[config.mk]
export PLATFORM = asap7
export DESIGN_NAME = sipo_deser
export DESIGN_NICKNAME = d
export VERILOG_FILES = /design/src/rtl/sipo_pkg.sv /design/src/rtl/sipo_shift_core.sv /design/src/rtl/sipo_deser.sv
export SDC_FILE = /design/constraint.sdc
export NUM_CORES = 1
export LEC_CHECK = 0
export ABC_AREA = 1
export BUFFER_PORTS_ARGS = -buffer_cell BUFx2_ASAP7_75t_R
export CORE_MARGIN = 1.2
export CORE_UTILIZATION = 50
export CORNER = TC
export CTS_CLUSTER_DIAMETER = 8
export DETAILED_ROUTE_END_ITERATION = 10
export GPL_TIMING_DRIVEN = 0
export PLACE_DENSITY = 0.78
export REMOVE_ABC_BUFFERS = 1
export SKIP_LAST_GASP = 1
export SLEW_MARGIN = 20
export SYNTH_ARGS = -nofsm -noshare
export SYNTH_HDL_FRONTEND = slang
export SYNTH_HIERARCHICAL = 1
export SYNTH_MINIMUM_KEEP_SIZE = 0
export SYNTH_SLANG_ARGS = --single-unit
export TNS_END_PERCENT = 1
[constraint.sdc]
# times in ps, capacitances in fF
create_clock -name clk -period 735 [get_ports clk]
set_clock_uncertainty 20 [all_clocks]
set_input_delay 73.5 -clock clk [delete_from_list [all_inputs] [get_ports clk]]
set_output_delay 73.5 -clock clk [all_outputs]
set_load 2 [all_outputs]
[src/rtl/sipo_pkg.sv]
// Shared constants and frame-size derivations for the serial-to-parallel deserializer.
// The parity variant is selected by defining SIPO_PARITY_EN.
package sipo_pkg;

  localparam int SIPO_LSB_FIRST = 1;
  localparam int SIPO_MSB_FIRST = 0;

`ifdef SIPO_PARITY_EN
  localparam bit PARITY_EN = 1'b1;
`else
  localparam bit PARITY_EN = 1'b0;
`endif

  // Serial bits per frame: the data bits plus an optional trailing parity bit.
  function automatic int frame_len(input int width, input bit par_en);
    return par_en ? width + 1 : width;
  endfunction

  function automatic int cnt_width(input int frame);
    return $clog2(frame + 1);
  endfunction

endpackage

[src/rtl/sipo_shift_core.sv]
// Serial shift register and bit counter; flags the edge that captures the last frame bit.
// frame_o is the next-state register contents, so the completed frame is usable on that same edge.
module sipo_shift_core
  import sipo_pkg::*;
#(
  parameter int FRAME     = 8,
  parameter int LSB_FIRST = SIPO_LSB_FIRST
) (
  input  logic             clk,
  input  logic             rst,
  input  logic             in_bit,
  input  logic             in_valid,
  output logic [FRAME-1:0] frame_o,
  output logic             done_o
);

  localparam int                CNT_W = cnt_width(FRAME);
  localparam logic [CNT_W-1:0] LAST  = CNT_W'(FRAME - 1);

  logic [FRAME-1:0] sr_d, sr_q;
  logic [CNT_W-1:0] cnt_d, cnt_q;

  always_comb begin
    sr_d   = sr_q;
    cnt_d  = cnt_q;
    done_o = 1'b0;
    if (in_valid) begin
      // LSB-first enters at the top and drifts down so the first bit ends in bit 0.
      if (LSB_FIRST == SIPO_LSB_FIRST) begin
        sr_d = {in_bit, sr_q[FRAME-1:1]};
      end else begin
        sr_d = {sr_q[FRAME-2:0], in_bit};
      end
      if (cnt_q == LAST) begin
        cnt_d  = '0;
        done_o = 1'b1;
      end else begin
        cnt_d = cnt_q + 1'b1;
      end
    end
  end

  assign frame_o = sr_d;

  always_ff @(posedge clk) begin
    if (rst) begin
      sr_q  <= '0;
      cnt_q <= '0;
    end else begin
      sr_q  <= sr_d;
      cnt_q <= cnt_d;
    end
  end

endmodule

[src/rtl/sipo_deser.sv]
// Serial-in parallel-out deserializer with a one-word holding register and ready/valid output.
// Defining SIPO_PARITY_EN adds a trailing even-parity bit per frame and the parity_err output.
module sipo_deser
  import sipo_pkg::*;
#(
  parameter int WIDTH     = 8,
  parameter int LSB_FIRST = SIPO_LSB_FIRST
) (
  input  logic             clk,
  input  logic             rst,
  input  logic             in_bit,
  input  logic             in_valid,
  output logic [WIDTH-1:0] out_data,
  output logic             out_valid,
  input  logic             out_ready,
  output logic             overrun
`ifdef SIPO_PARITY_EN
  ,
  output logic             parity_err
`endif
);

  localparam int FRAME = frame_len(WIDTH, PARITY_EN);

  logic [FRAME-1:0] frame;
  logic             done;
  logic [WIDTH-1:0] word;
  logic             load;

  logic [WIDTH-1:0] data_d, data_q;
  logic             valid_d, valid_q;
  logic             overrun_d, overrun_q;

  sipo_shift_core #(
    .FRAME    (FRAME),
    .LSB_FIRST(LSB_FIRST)
  ) u_core (
    .clk     (clk),
    .rst     (rst),
    .in_bit  (in_bit),
    .in_valid(in_valid),
    .frame_o (frame),
    .done_o  (done)
  );

  // Data bits sit at the end of the frame the first bit arrived at; parity is the far end.
  generate
    if (LSB_FIRST == SIPO_LSB_FIRST) begin : g_lsb
      assign word = frame[WIDTH-1:0];
    end else begin : g_msb
      assign word = frame[FRAME-1 -: WIDTH];
    end
  endgenerate

  assign load = done && (!valid_q || out_ready);

  always_comb begin
    data_d    = data_q;
    valid_d   = valid_q;
    overrun_d = done && valid_q && !out_ready;
    if (valid_q && out_ready) begin
      valid_d = 1'b0;
    end
    if (load) begin
      data_d  = word;
      valid_d = 1'b1;
    end
  end

  always_ff @(posedge clk) begin
    if (rst) begin
      data_q    <= '0;
      valid_q   <= 1'b0;
      overrun_q <= 1'b0;
    end else begin
      data_q    <= data_d;
      valid_q   <= valid_d;
      overrun_q <= overrun_d;
    end
  end

  assign out_data  = data_q;
  assign out_valid = valid_q;
  assign overrun   = overrun_q;

`ifdef SIPO_PARITY_EN
  logic par_err_d, par_err_q;

  // Even parity over data plus parity bit: any odd count is an error.
  always_comb begin
    par_err_d = par_err_q;
    if (load) begin
      par_err_d = ^frame;
    end
  end

  always_ff @(posedge clk) begin
    if (rst) begin
      par_err_q <= 1'b0;
    end else begin
      par_err_q <= par_err_d;
    end
  end

  assign parity_err = par_err_q;
`endif

endmodule

# Word level (Yosys, flattened, before mapping)
# Cells that the tools add are included.
[totals] elab_cells=21 ff_bits=22 input_bits=5 output_inout_bits=10
[op_classes] n_mux=6 reduce_logical=8 addsub=1 n_eq_ne=1
[op_table] operator="8-bit two-way mux" n=1
[op_table] operator="4-bit by 1-bit adder with 4-bit output (second input constant)" n=1
[op_table] operator="4-bit by 3-bit equality test with 1-bit output (second input constant)" n=1
[op_table] operator="1-bit logical AND" n=4
[op_table] operator="1-bit two-way mux" n=4
[op_table] operator="4-bit two-way mux" n=1
[op_table] operator="1-bit zero test" n=2
[op_table] operator="2-bit nonzero test" n=1
[op_table] operator="1-bit logical OR" n=1

# Depth between registers and ports, before layout
# Gate-level depths: netlist of run 1.
[logic_depth] depth_word=5 depth_mapped=8 ltp_nobuf=7

# By module
# The synthesis of run 1 kept the hierarchy.
[by_module_without_submodules] mod="sipo_shift_core" area_per_inst_um2=8.106 instances=1 cells_each=56 seq_area_each_um2=3.499
[by_module_without_submodules] mod="sipo_deser" area_per_inst_um2=6.867 instances=1 cells_each=50 seq_area_each_um2=2.916

# Worst setup path after synthesis of run 1
# OpenSTA, ideal clock, no wires.
[synth_timing] path_kind="input port to flip-flop" from="in in_valid" to="reg data_q[4] (netlist: out_data[4])" t_required_ps=694.6 path_buffers=2 slack_ps=452.2 arrival_ps=242.4 setup_time_ps=20.4 stages=8 cell_sequence="BUFx12f -> NAND2x1 -> NOR2x1 -> AND3x1 -> OAI21x1 -> BUFx6f -> AND2x4 -> NOR2x2"
[synth_via] elab_chain_cells=2 elab_cells_between_ends=3 cone_classes="mux (2); reduce/logical (1)"
[synth_rtl] item="start: declaration" line="sipo_deser.sv:12" text="input logic in_valid,"
[synth_rtl] item="1-bit two-way mux" line="sipo_shift_core.sv:27" text="if (in_valid) begin"
[synth_rtl] item="via done" line="sipo_deser.sv:26" text="logic done;"
[synth_rtl] item="1-bit logical AND" line="sipo_deser.sv:55" text="assign load = done && (!valid_q || out_ready);"
[synth_rtl] item="end signal: assignment" line="sipo_deser.sv:76" text="data_q <= data_d;"
[synth_rtl] item="end: declaration" line="sipo_deser.sv:30" text="logic [WIDTH-1:0] data_d, data_q;"
# The timed path passes the listed nets, and every way through them passes these cells.
# A chain may end at the register's enable or synchronous reset.

# Worst setup path after layout of run 1
[layout_timing] from="reg u_core.cnt_q[0]" to="reg data_q[3] (netlist: out_data[3])"
[layout_via] elab_chain_cells=4
[layout_rtl] item="start: declaration" line="sipo_shift_core.sv:21" text="logic [CNT_W-1:0] cnt_d, cnt_q;"
[layout_rtl] item="start signal: assignment" line="sipo_shift_core.sv:51" text="cnt_q <= cnt_d;"
[layout_rtl] item="4-bit by 3-bit equality test with 1-bit output" line="sipo_shift_core.sv:34" text="if (cnt_q == LAST) begin"
[layout_rtl] item="1-bit two-way mux" line="sipo_shift_core.sv:34"
[layout_rtl] item="1-bit two-way mux" line="sipo_shift_core.sv:27"
[layout_rtl] item="via done" line="sipo_deser.sv:26"
[layout_rtl] item="1-bit logical AND" line="sipo_deser.sv:55"
# The timed path passes the listed nets, and every way through them passes these cells.

==> out/qor.yml, run 1 <==
clock_network:
  cts_buffer_depth: 2
  cts.sinks: 22
  insertion_delay_ps: 49
  htreeDepth: 1
  ctsHoldBuffers: 0
  clk_pin_slew_ps: 39
  cts_resized: 0
  cts_buffers: 3
  cts_setup_buffers: 0
  clockRootBuffer: "BUFx2"
  cts_tree: "built"
hold_path:
  hold_depth: 3
  hp-start: "out_ready"
  hp-class: "in2reg"
  min_to: "overrun"
route:
  wirelength_m2_um: 74
  dr_wl_m4_um: 14
  wl_per_cell_um: 1.19
  drcViolationCount: 0
  route.m3.wl_um: 90
  routed.top_layer: "M5"
  viasPerCell: 4.93
  finalWirelength_um: 189
  drtIter0Drc: 5
  dr_total_vias: 784
  ant_nets: 0
  drtPass1Iterations: 2
sta:
  finalWorstSetupSlack_ps: 426
  worst_slew_pin_slew_ps: 140
  final_hold_viol_count: 0
  max_freq_mhz: 3230
  fin_tns_setup_ps: 0
  timing.final.crit_share_pct: 42.1
  min_period_ps: 309
  finalSetupViolCount: 0
  relSlewSlack_pct: 56.1
  rsz0062_at_grt: "false"
  drv_slew: 0
finish:
  area_growth_pct: 13.2
  num_antenna_cells: 0
  fin_cells: 159
  layout.nets: 127
  nFillCells: 148
  drive_above_1_share_pct: 43.8
floorplanning:
  ios: 15
  die_y_um: 7.87
  dieArea_um2: 62.0
  core_region_area_um2: 27.7
  start_util_pct: 54.1
  rows: 19
  die_w_um: 7.87
job:
  drv_cap: 0
synth:
  async_flop_share_pct: 0
  synth_warnings: 33
  synth_most_common_cell: "DFFHQNx1"
  ys_seq_area_share_pct: 42.8
  yosysTopAreaCell: "DFFHQNx1"
  ys_ff_latch: 22
  avgSynthCellArea_um2: 0.141
  syn_area_um2: 15.0
  yosys-top-cells-area: "DFFHQNx1 43%, AND2x4 9.7%, NOR2x2 7.8%"
  netlist_instances: 106
  yosysTopAreaCellShare_pct: 42.8
  synth_cell_types: 18
  ys_top_cells_by_count: "22 x DFFHQNx1, 15 x INVx1, 11 x AND2x2, 10 x AND2x4, 10 x OAI21x1"
  synthFlopType: "DFFHQNx1"
worst_setup_path:
  path_delay_family: "simple AND/OR/NAND/NOR gates"
  rr_endpoint: "out_data[3]"
  cp_num_buf_inv: 1
  r2r_cells: 7
  critPathKind: "reg2reg"
  crit_fanout: 16
  end_kind: "register"
  cp.arrival_ps: 325
  slowest_stage: "DFFHQNx1"
  required_ps: 751
  rrSetupSlack_ps: 426
  timing.rr.start: "u_core/cnt_q[0]"
  crit_path_max_incr_delay_ps: 63
  cp-start-kind: "register"
  crit_chain: "INVx1 -> NAND2x1 -> NOR2x1 -> AND3x1 -> OAI21x1 -> AND2x2 -> NOR2x2"
power_and_ir_drop:
  ir_worst_vdd_uv: 1780
  totalPowerFinal_w: 0.0000623
  power_density_nw_per_um2: 3680
  leakagePower_nw: 15.3
placement:
  io_buffers: 14
  place_congestion: 0.457
  detailed_place_hpwl_um: 140
  placed_cells: 155
  place_ws_ps: 385
run_status:
  status: "completed"
global_routing:
  grt_pass1_wl_um: 337
  grt_use_total_pct: 4.40
  grt.overflow.total: 0
  grt_max_degree: 17
  grt_pass1_vias: 783
-- flip-flops by register name, summed over array words and instances, names as in the netlist --
register,flops
u_core/sr_q,8
out_valid,1
out_data,8
u_core/cnt_q,4
overrun,1
-- metal layers --
metal,vias up,global-route usage (%)
M7,-,0
M6,0,0
M5,0,2.40
M4,12,2.41
M3,20,8.12
M2,401,8.83
M1,351,-
-- placed cells by master (no fill, tap or decap) --
cell      count
AND2x4       10
OAI21x1      10
NAND2x1       4
BUFx2        17
NOR2x1        7
OA21x2        2
INVx1        15
INVx2         1
AOI21x1       5
AND3x1        4
NAND3x1       1
AND2x2       11
AO21x2        2
INVx8         1
BUFx4f        1
NOR2x2        8
DFFHQNx1     22
-- worst reg2reg max path, stage by stage, from the launching register on --
cell	delay [ps]
DFFHQNx1	63
INVx1	22
NAND2x1	20
NOR2x1	20
AND3x1	37
OAI21x1	57
AND2x2	46
NOR2x2	11
-- area by class of cell --
type	instances	area, um^2	share of cell area (%)
repair buffers	14	1.02	6.02
inverters	17	0.860	5.07
clock buffers	4	0.335	1.98
well taps	38	1.11	6.53
flip-flops and latches	22	6.42	37.8
multi-input cells	64	7.22	42.6
-- stage by stage --
stage / util [%] / instance area, um^2 / hold WS (ps)
2_1_floorplan: - / 14.5 / 32.4
3_3_place_gp: 60.0 / 16.6 / 34.2
3_5_place_dp: 60.0 / 16.6 / 34.5
4_1_cts: 61.2 / 17.0 / 24.5
5_1_grt: 61.2 / 17.0 / 22.8
6_report: 61.2 / 17.0 / 24.9
-- worst max path at each step --
stage / end / start / depth (start not counted)
floorplan: out_data[0] / u_core/cnt_q[0] / 7
global placement: out_data[3] / in_valid / 7
detailed placement: out_data[3] / in_valid / 7
CTS: out_data[3] / u_core/cnt_q[0] / 7
global route: out_data[3] / u_core/cnt_q[0] / 7
finish: out_data[3] / u_core/cnt_q[0] / 7
-- where the power goes --
| group | internal [W] | switching, W |
|---|---|---|
| Sequential | 0.0000362 | 0.000000682 |
| Combinational | 0.00000333 | 0.00000437 |
| Clock | 0.00000670 | 0.0000110 |
-- logic make-up after synthesis --
logic type	synth area share (%)
AOI/OAI and AO/OA	14.4
buffers and inverters	8.96
and+or+nand+nor	33.8
DFF	42.8
Note: power is estimated with default switching activity, not from simulation.
==> run 2, diff against run 1 <==
- PLACE_DENSITY: 0.78 -> 0.81
- clock period: 735 -> 265 ps (I/O delays scaled with it)
==> run 2 against run 1 <==
Net effect: sequential power rose to 2.8 times the previous value; largest power group unchanged; design area rose by 9.1%; largest cell class unchanged; first-iteration DRC count rose to 5.0 times the previous value; critical endpoint is now out_data[6].
==> out/qor.yml, run 2 (synthesized netlist as in run 1, its figures left out) <==
global_routing:
  grt_use_total_pct: 4.79  # +0.40 points
  grt_pass1_wl_um: 374  # +11%
  m4_usage_pct: 2.41  # unchanged
  grt_use_m2_pct: 9.96  # +1.1 points
  grt.overflow.total: 0  # unchanged
  grt_max_degree: 13  # -4
  use_m3_pct: 9.22  # +1.1 points
  grt_busiest_layer: "M2"
  grt_pass1_vias: 906  # +16%
hold_path:
  hp-class: "in2reg"
worst_setup_path:
  critical_path.most_common_cell: "OAI21x1"
  end_kind: "register"
  cp_num_buf_inv: 3  # +2
  path_delay_family: "simple AND/OR/NAND/NOR gates"
  crit_path_max_incr_delay_ps: 66  # +4 ps
  slowest_stage: "DFFHQNx1"
  crit_chain: "INVx2 -> NAND2x2 -> NOR2x1 -> AND3x4 -> OAI21x1 -> BUFx6f -> BUFx3 -> OAI21x1 -> NOR2x2"
  cp.arrival_ps: 275  # -50 ps
  crit_fanout: 6  # -10
  required_ps: 282  # -469 ps
  critPathKind: "reg2reg"
  cp-start-kind: "register"
sta:
  max_freq_mhz: 3880  # +20%
  fin_tns_setup_ps: 0  # unchanged
  rsz0062_at_grt: "true"
  finalSetupViolCount: 0  # unchanged
  timing.final.crit_share_pct: 97.3  # +55 points
  final_hold_viol_count: 0  # unchanged
  worst_slew_pin_slew_ps: 112  # -28.2 ps
  min_period_ps: 258  # -51.5 ps
  drv_slew: 0  # unchanged
  relSlewSlack_pct: 64.9  # +8.8 points
clock_network:
  clockRootBuffer: "BUFx2"
  clk_pin_slew_ps: 39  # about the same
  cts_buffers: 3  # unchanged
  cts.sinks: 22  # unchanged
  cts_buffer_depth: 2  # unchanged
  cts_tree: "built"
  insertion_delay_ps: 49  # about the same
  htreeDepth: 1  # unchanged
floorplanning:
  die_w_um: 7.87  # unchanged
  rows: 19  # unchanged
  die_y_um: 7.87  # unchanged
  dieArea_um2: 62.0  # unchanged
  core_region_area_um2: 27.7  # unchanged
  ios: 15  # unchanged
  start_util_pct: 54.1  # unchanged
power_and_ir_drop:
  p_switching_w: 0.0000452  # +180%
  totalPowerFinal_w: 0.000175  # +180%
  p_int_w: 0.000130  # +180%
  p_sw_share_pct: 25.8  # +0.067 points
  p_clk_share_pct: 27.9  # -0.5 points
  pwr-share-seq_pct: 58.5  # -0.7 points
  power_density_nw_per_um2: 9470  # +160%
  leakagePower_nw: 18.3  # +20%
  ir_worst_vdd_uv: 4800  # +170%
  pwr-share-comb_pct: 13.6  # +1.2 points
placement:
  place_congestion: 0.451  # -1.4%
  io_buffers: 14  # unchanged
  detailed_place_hpwl_um: 153  # +9.7%
  dpl_cell_area_um2: 16.6  # unchanged
finish:
  final_cell_mix: "22 x BUFx2, 22 x DFFHQNx1, 14 x INVx1"
  multi_input_area_um2: 7.39  # +2.4%
  fin_area_um2: 18.5  # +9.1%
  nFillCells: 168  # +14%
  area_growth_pct: 23.6
  layout.nets: 142  # +12%
  num_antenna_cells: 0  # unchanged
  seq_area_um2: 6.42  # unchanged
  drive_above_1_share_pct: 52.2  # +8.4 points
route:
  route.m3.wl_um: 111  # +23%
  wirelength_m2_um: 93  # +26%
  wl_per_cell_um: 1.30  # +9.3%
  dr_wl_m4_um: 15  # +7.1%
  drcViolationCount: 0  # unchanged
  viasPerCell: 5.05  # +2.5%
  ant_nets: 0  # unchanged
  drtIter0Drc: 25  # +20
  finalWirelength_um: 226  # +20%
  dr_total_vias: 879  # +12%
  drtPass1Iterations: 2  # unchanged
job:
  drv_cap: 0  # unchanged
run_status:
  status: "completed"
run 2: timing repair:
item                                   4_1_cts  5_1_grt
hold buffers                                 5        0
endpoints found under the hold margin       11        0
pin swaps                                    0        1
resized for setup                            2        4
setup buffers                                4        5
setup endpoints to repair                    8        8
gates cloned                                 0        1
run 2: final cells by class:
class / count / share of cell area (%)
clock buffers: 4 / 1.81
inverters: 17 / 4.73
multi-input cells: 64 / 40.0
flip-flops and latches: 22 / 34.7
well taps: 38 / 5.99
repair buffers: 29 / 12.8
run 2: final timing paths:
check / endpoint / slack [ps] / cells past startpoint / startpoint
hold / removal: u_core/cnt_q[1] / 9 / 3 / in_valid
setup / recovery: out_data[6] / 7 / 9 / u_core/cnt_q[0]
hold reg to reg: u_core/cnt_q[3] / 37 / 1 / u_core/cnt_q[3]
setup reg to reg: out_data[6] / 7 / 9 / u_core/cnt_q[0]
run 2: metal layers:
layer  vias to the layer above  share of wire, %
M6                           0                 0
M4                          11               6.6
M5                           0               2.7
M1                         381                 -
M3                          22                49
M7                           -                 0
M2                         465                41
run 2: worst min-delay path: cells and delay by family:
family        cells  cell delay (ps)
simple gates      2               36
buf+inv           1               34
run 2: power groups by stage:
| stage | registers (W) | logic, W | clock network [W] |
|---|---|---|---|
| finish | 0.000102 | 0.0000239 | 0.0000489 |
| global route | 0.000103 | 0.0000251 | 0.0000523 |
| CTS | 0.000102 | 0.0000232 | 0.0000491 |
| detailed placement | 0.000107 | 0.0000215 | 0 |
| global placement | 0.000107 | 0.0000211 | 0 |
| floorplan | 0.000107 | 0.0000180 | 0 |
run 2: metrics by stage:
stage	util (%)	worst slack, ps	std cells	hold WS, ps
2_1_floorplan	-	-17.3	103	17.2
6_report	66.8	7.14	174	8.91
5_1_grt	66.8	-3.87	174	8.37
3_5_place_dp	60.0	-41.6	155	35.4
4_1_cts	64.1	1.18	168	7.42
3_3_place_gp	60.0	-35.8	155	34.3
==> run 3, diff against run 2 <==
- CORE_UTILIZATION: 50 -> 51
- PLACE_DENSITY: 0.81 -> 0.82
==> run 3 against run 2 <==
Net effect: wire length shrank 15%; largest cell class unchanged; core utilization shrank 1.7 points; setup slack lost 0.36 ps; first-iteration DRC count shrank 92%; total power shrank 5.0%; fmax shrank 0.14%; critical path depth shrank 1; design area shrank 3.5%; worst hold slack lost 5.9 ps; via count shrank 4.7%.
==> out/qor.yml, run 3 (synthesized netlist as in run 1, its figures left out) <==
run_status:
  status: "completed"
floorplanning:
  die_y_um: 7.82  # -0.69%
  ios: 15  # unchanged
  core_region_area_um2: 27.4  # -1.0%
  start_util_pct: 54.6  # +0.55 points
  die_w_um: 7.82  # -0.69%
  rows: 19  # unchanged
  dieArea_um2: 61.1  # -1.4%
worst_setup_path:
  crit_path_max_incr_delay_ps: 65  # about the same
  slowest_stage: "DFFHQNx1"
  cp-start-kind: "register"
  required_ps: 280  # -2 ps
  critPathKind: "reg2reg"
  cp.arrival_ps: 273  # -2 ps
  r2r_cells: 8  # -1
  rr_endpoint: "out_data[1]"
  crit_fanout: 8  # +2
  timing.rr.start: "u_core/cnt_q[0]"
  crit_chain: "INVx2 -> NAND2x2 -> NOR2x1 -> AND3x2 -> OAI21x1 -> BUFx6f -> AND2x2 -> NOR2x2"
  rrSetupSlack_ps: 7  # about the same
  end_kind: "register"
clock_network:
  cts_tree: "built"
  clk_pin_slew_ps: 36  # -3 ps
  cts.sinks: 22  # unchanged
  cts_buffers: 3  # unchanged
  insertion_delay_ps: 47  # -2 ps
  clockRootBuffer: "BUFx2"
  htreeDepth: 1  # unchanged
  cts_buffer_depth: 2  # unchanged
sta:
  relSlewSlack_pct: 66.7  # +1.7 points
  fin_tns_setup_ps: 0  # unchanged
  drv_slew: 0  # unchanged
  worst_slew_pin_slew_ps: 107  # -5.58 ps
  min_period_ps: 258  # +0.355 ps
  max_freq_mhz: 3870  # -0.14%
  final_hold_viol_count: 0  # unchanged
  finalWorstSetupSlack_ps: 6.78  # -0.355 ps
  timing.final.crit_share_pct: 97.4  # +0.13 points
  finalSetupViolCount: 0  # unchanged
route:
  ant_nets: 0  # unchanged
  dr_wl_m4_um: 12  # -20%
  wirelength_m2_um: 71  # -24%
  dr_total_vias: 838  # -4.7%
  route.m3.wl_um: 95  # -14%
  wl_per_cell_um: 1.14  # -12%
  drcViolationCount: 0  # unchanged
  finalWirelength_um: 191  # -15%
  drtPass1Iterations: 2  # unchanged
  drtIter0Drc: 2  # -92%
  viasPerCell: 4.99  # -1.3%
hold_path:
  hp-class: "in2reg"
  hp-start: "in_valid"
  min_to: "u_core/cnt_q[0]"
  hold_depth: 3  # unchanged
global_routing:
  grt_use_total_pct: 4.34  # -0.46 points
  grt_pass1_vias: 846  # -6.6%
  grt.overflow.total: 0  # unchanged
  grt_max_degree: 12  # -1
  grt_pass1_wl_um: 332  # -11%
finish:
  fin_area_um2: 17.8  # -3.5%
  layout.nets: 137  # -3.5%
  area_growth_pct: 19.2
  drive_above_1_share_pct: 50.0  # -2.2 points
  final_cell_mix: "22 x BUFx2, 22 x DFFHQNx1, 14 x INVx1"
  num_antenna_cells: 0  # unchanged
placement:
  dpl_cell_area_um2: 16.6  # unchanged
  place_ws_ps: -39.2  # +2.42 ps
  detailed_place_hpwl_um: 139  # -8.9%
  io_buffers: 14  # unchanged
  place_congestion: 0.450  # -0.20%
power_and_ir_drop:
  ir_worst_vdd_uv: 4540  # -5.5%
  power_density_nw_per_um2: 9320  # -1.5%
  leakagePower_nw: 17.0  # -7.3%
job:
  drv_cap: 0  # unchanged
-- run 3: cell count changes in the layout (fill, tap and decap cells not counted) --
cell	before	now
BUFx4f	1	0
AND3x2	0	1
AND3x4	1	0
BUFx3	8	3
-- run 3: worst max path at each step --
stage / cells past startpoint / start / to / slack, ps
after global routing: 8 / u_core/cnt_q[0] / out_data[2] / -3
after global placement: 7 / u_core/cnt_q[0] / out_data[2] / -35
final: 8 / u_core/cnt_q[0] / out_data[1] / 7
after CTS: 8 / u_core/cnt_q[0] / out_data[0] / 0.04
after detailed placement: 7 / u_core/cnt_q[0] / out_data[7] / -39
after floorplan: 7 / u_core/cnt_q[0] / out_data[0] / -17
-- run 3: per-layer routing --
layer	up-vias	track usage [%]	part of all wire [%]
M3	27	8.70	50
M7	-	0	0
M1	370	-	-
M4	14	1.72	6.3
M2	427	8.40	37
M6	0	0	0
M5	0	2.47	6.3
-- run 3: metrics by stage --
| step | total power (W) | hold slack (ps) | std cells | util [%] |
|---|---|---|---|---|
| 2_1_floorplan | 0.000125 | 17.2 | 103 | - |
| 3_5_place_dp | 0.000128 | 34.2 | 155 | 60.6 |
| 6_report | 0.000166 | 3.06 | 168 | 65.1 |
| 5_1_grt | 0.000171 | 4.62 | 168 | 65.1 |
| 3_3_place_gp | 0.000128 | 33.7 | 155 | 60.6 |
| 4_1_cts | 0.000166 | 7.40 | 166 | 64.2 |
-- run 3: final cells by class --
| class | instances | area [um^2] |
|---|---|---|
| sequential | 22 | 6.42 |
| fill | 150 | 9.58 |
| multi-input combinational | 64 | 7.29 |
| tap | 38 | 1.11 |
| inverter | 17 | 0.875 |
| timing repair buffer | 24 | 1.94 |
| clock buffer | 3 | 0.219 |
-- run 3: power by group --
part	internal (W)	switching [W]	total, W
sequential	0.000101	0.00000199	0.000103
combinational	0.0000110	0.0000128	0.0000238
clock	0.0000119	0.0000281	0.0000400
total	0.000123	0.0000430	0.000166
-- run 3: repair_timing --
| action | in CTS | in global routing |
|---|---|---|
| resized for setup | 1 | 2 |
| hold buffers | 5 | 0 |
| hold endpoints to repair | 11 | 0 |
| endpoints found under the setup margin | 8 | 8 |
| setup buffers | 3 | 2 |
-- run 3: worst max-delay path: cells and delay by family (launching register included) --
family | cells | cell delay, ps
compound gates | 1 | 19
buf+inv | 2 | 43
flops | 1 | 65
simple gates | 5 | 98
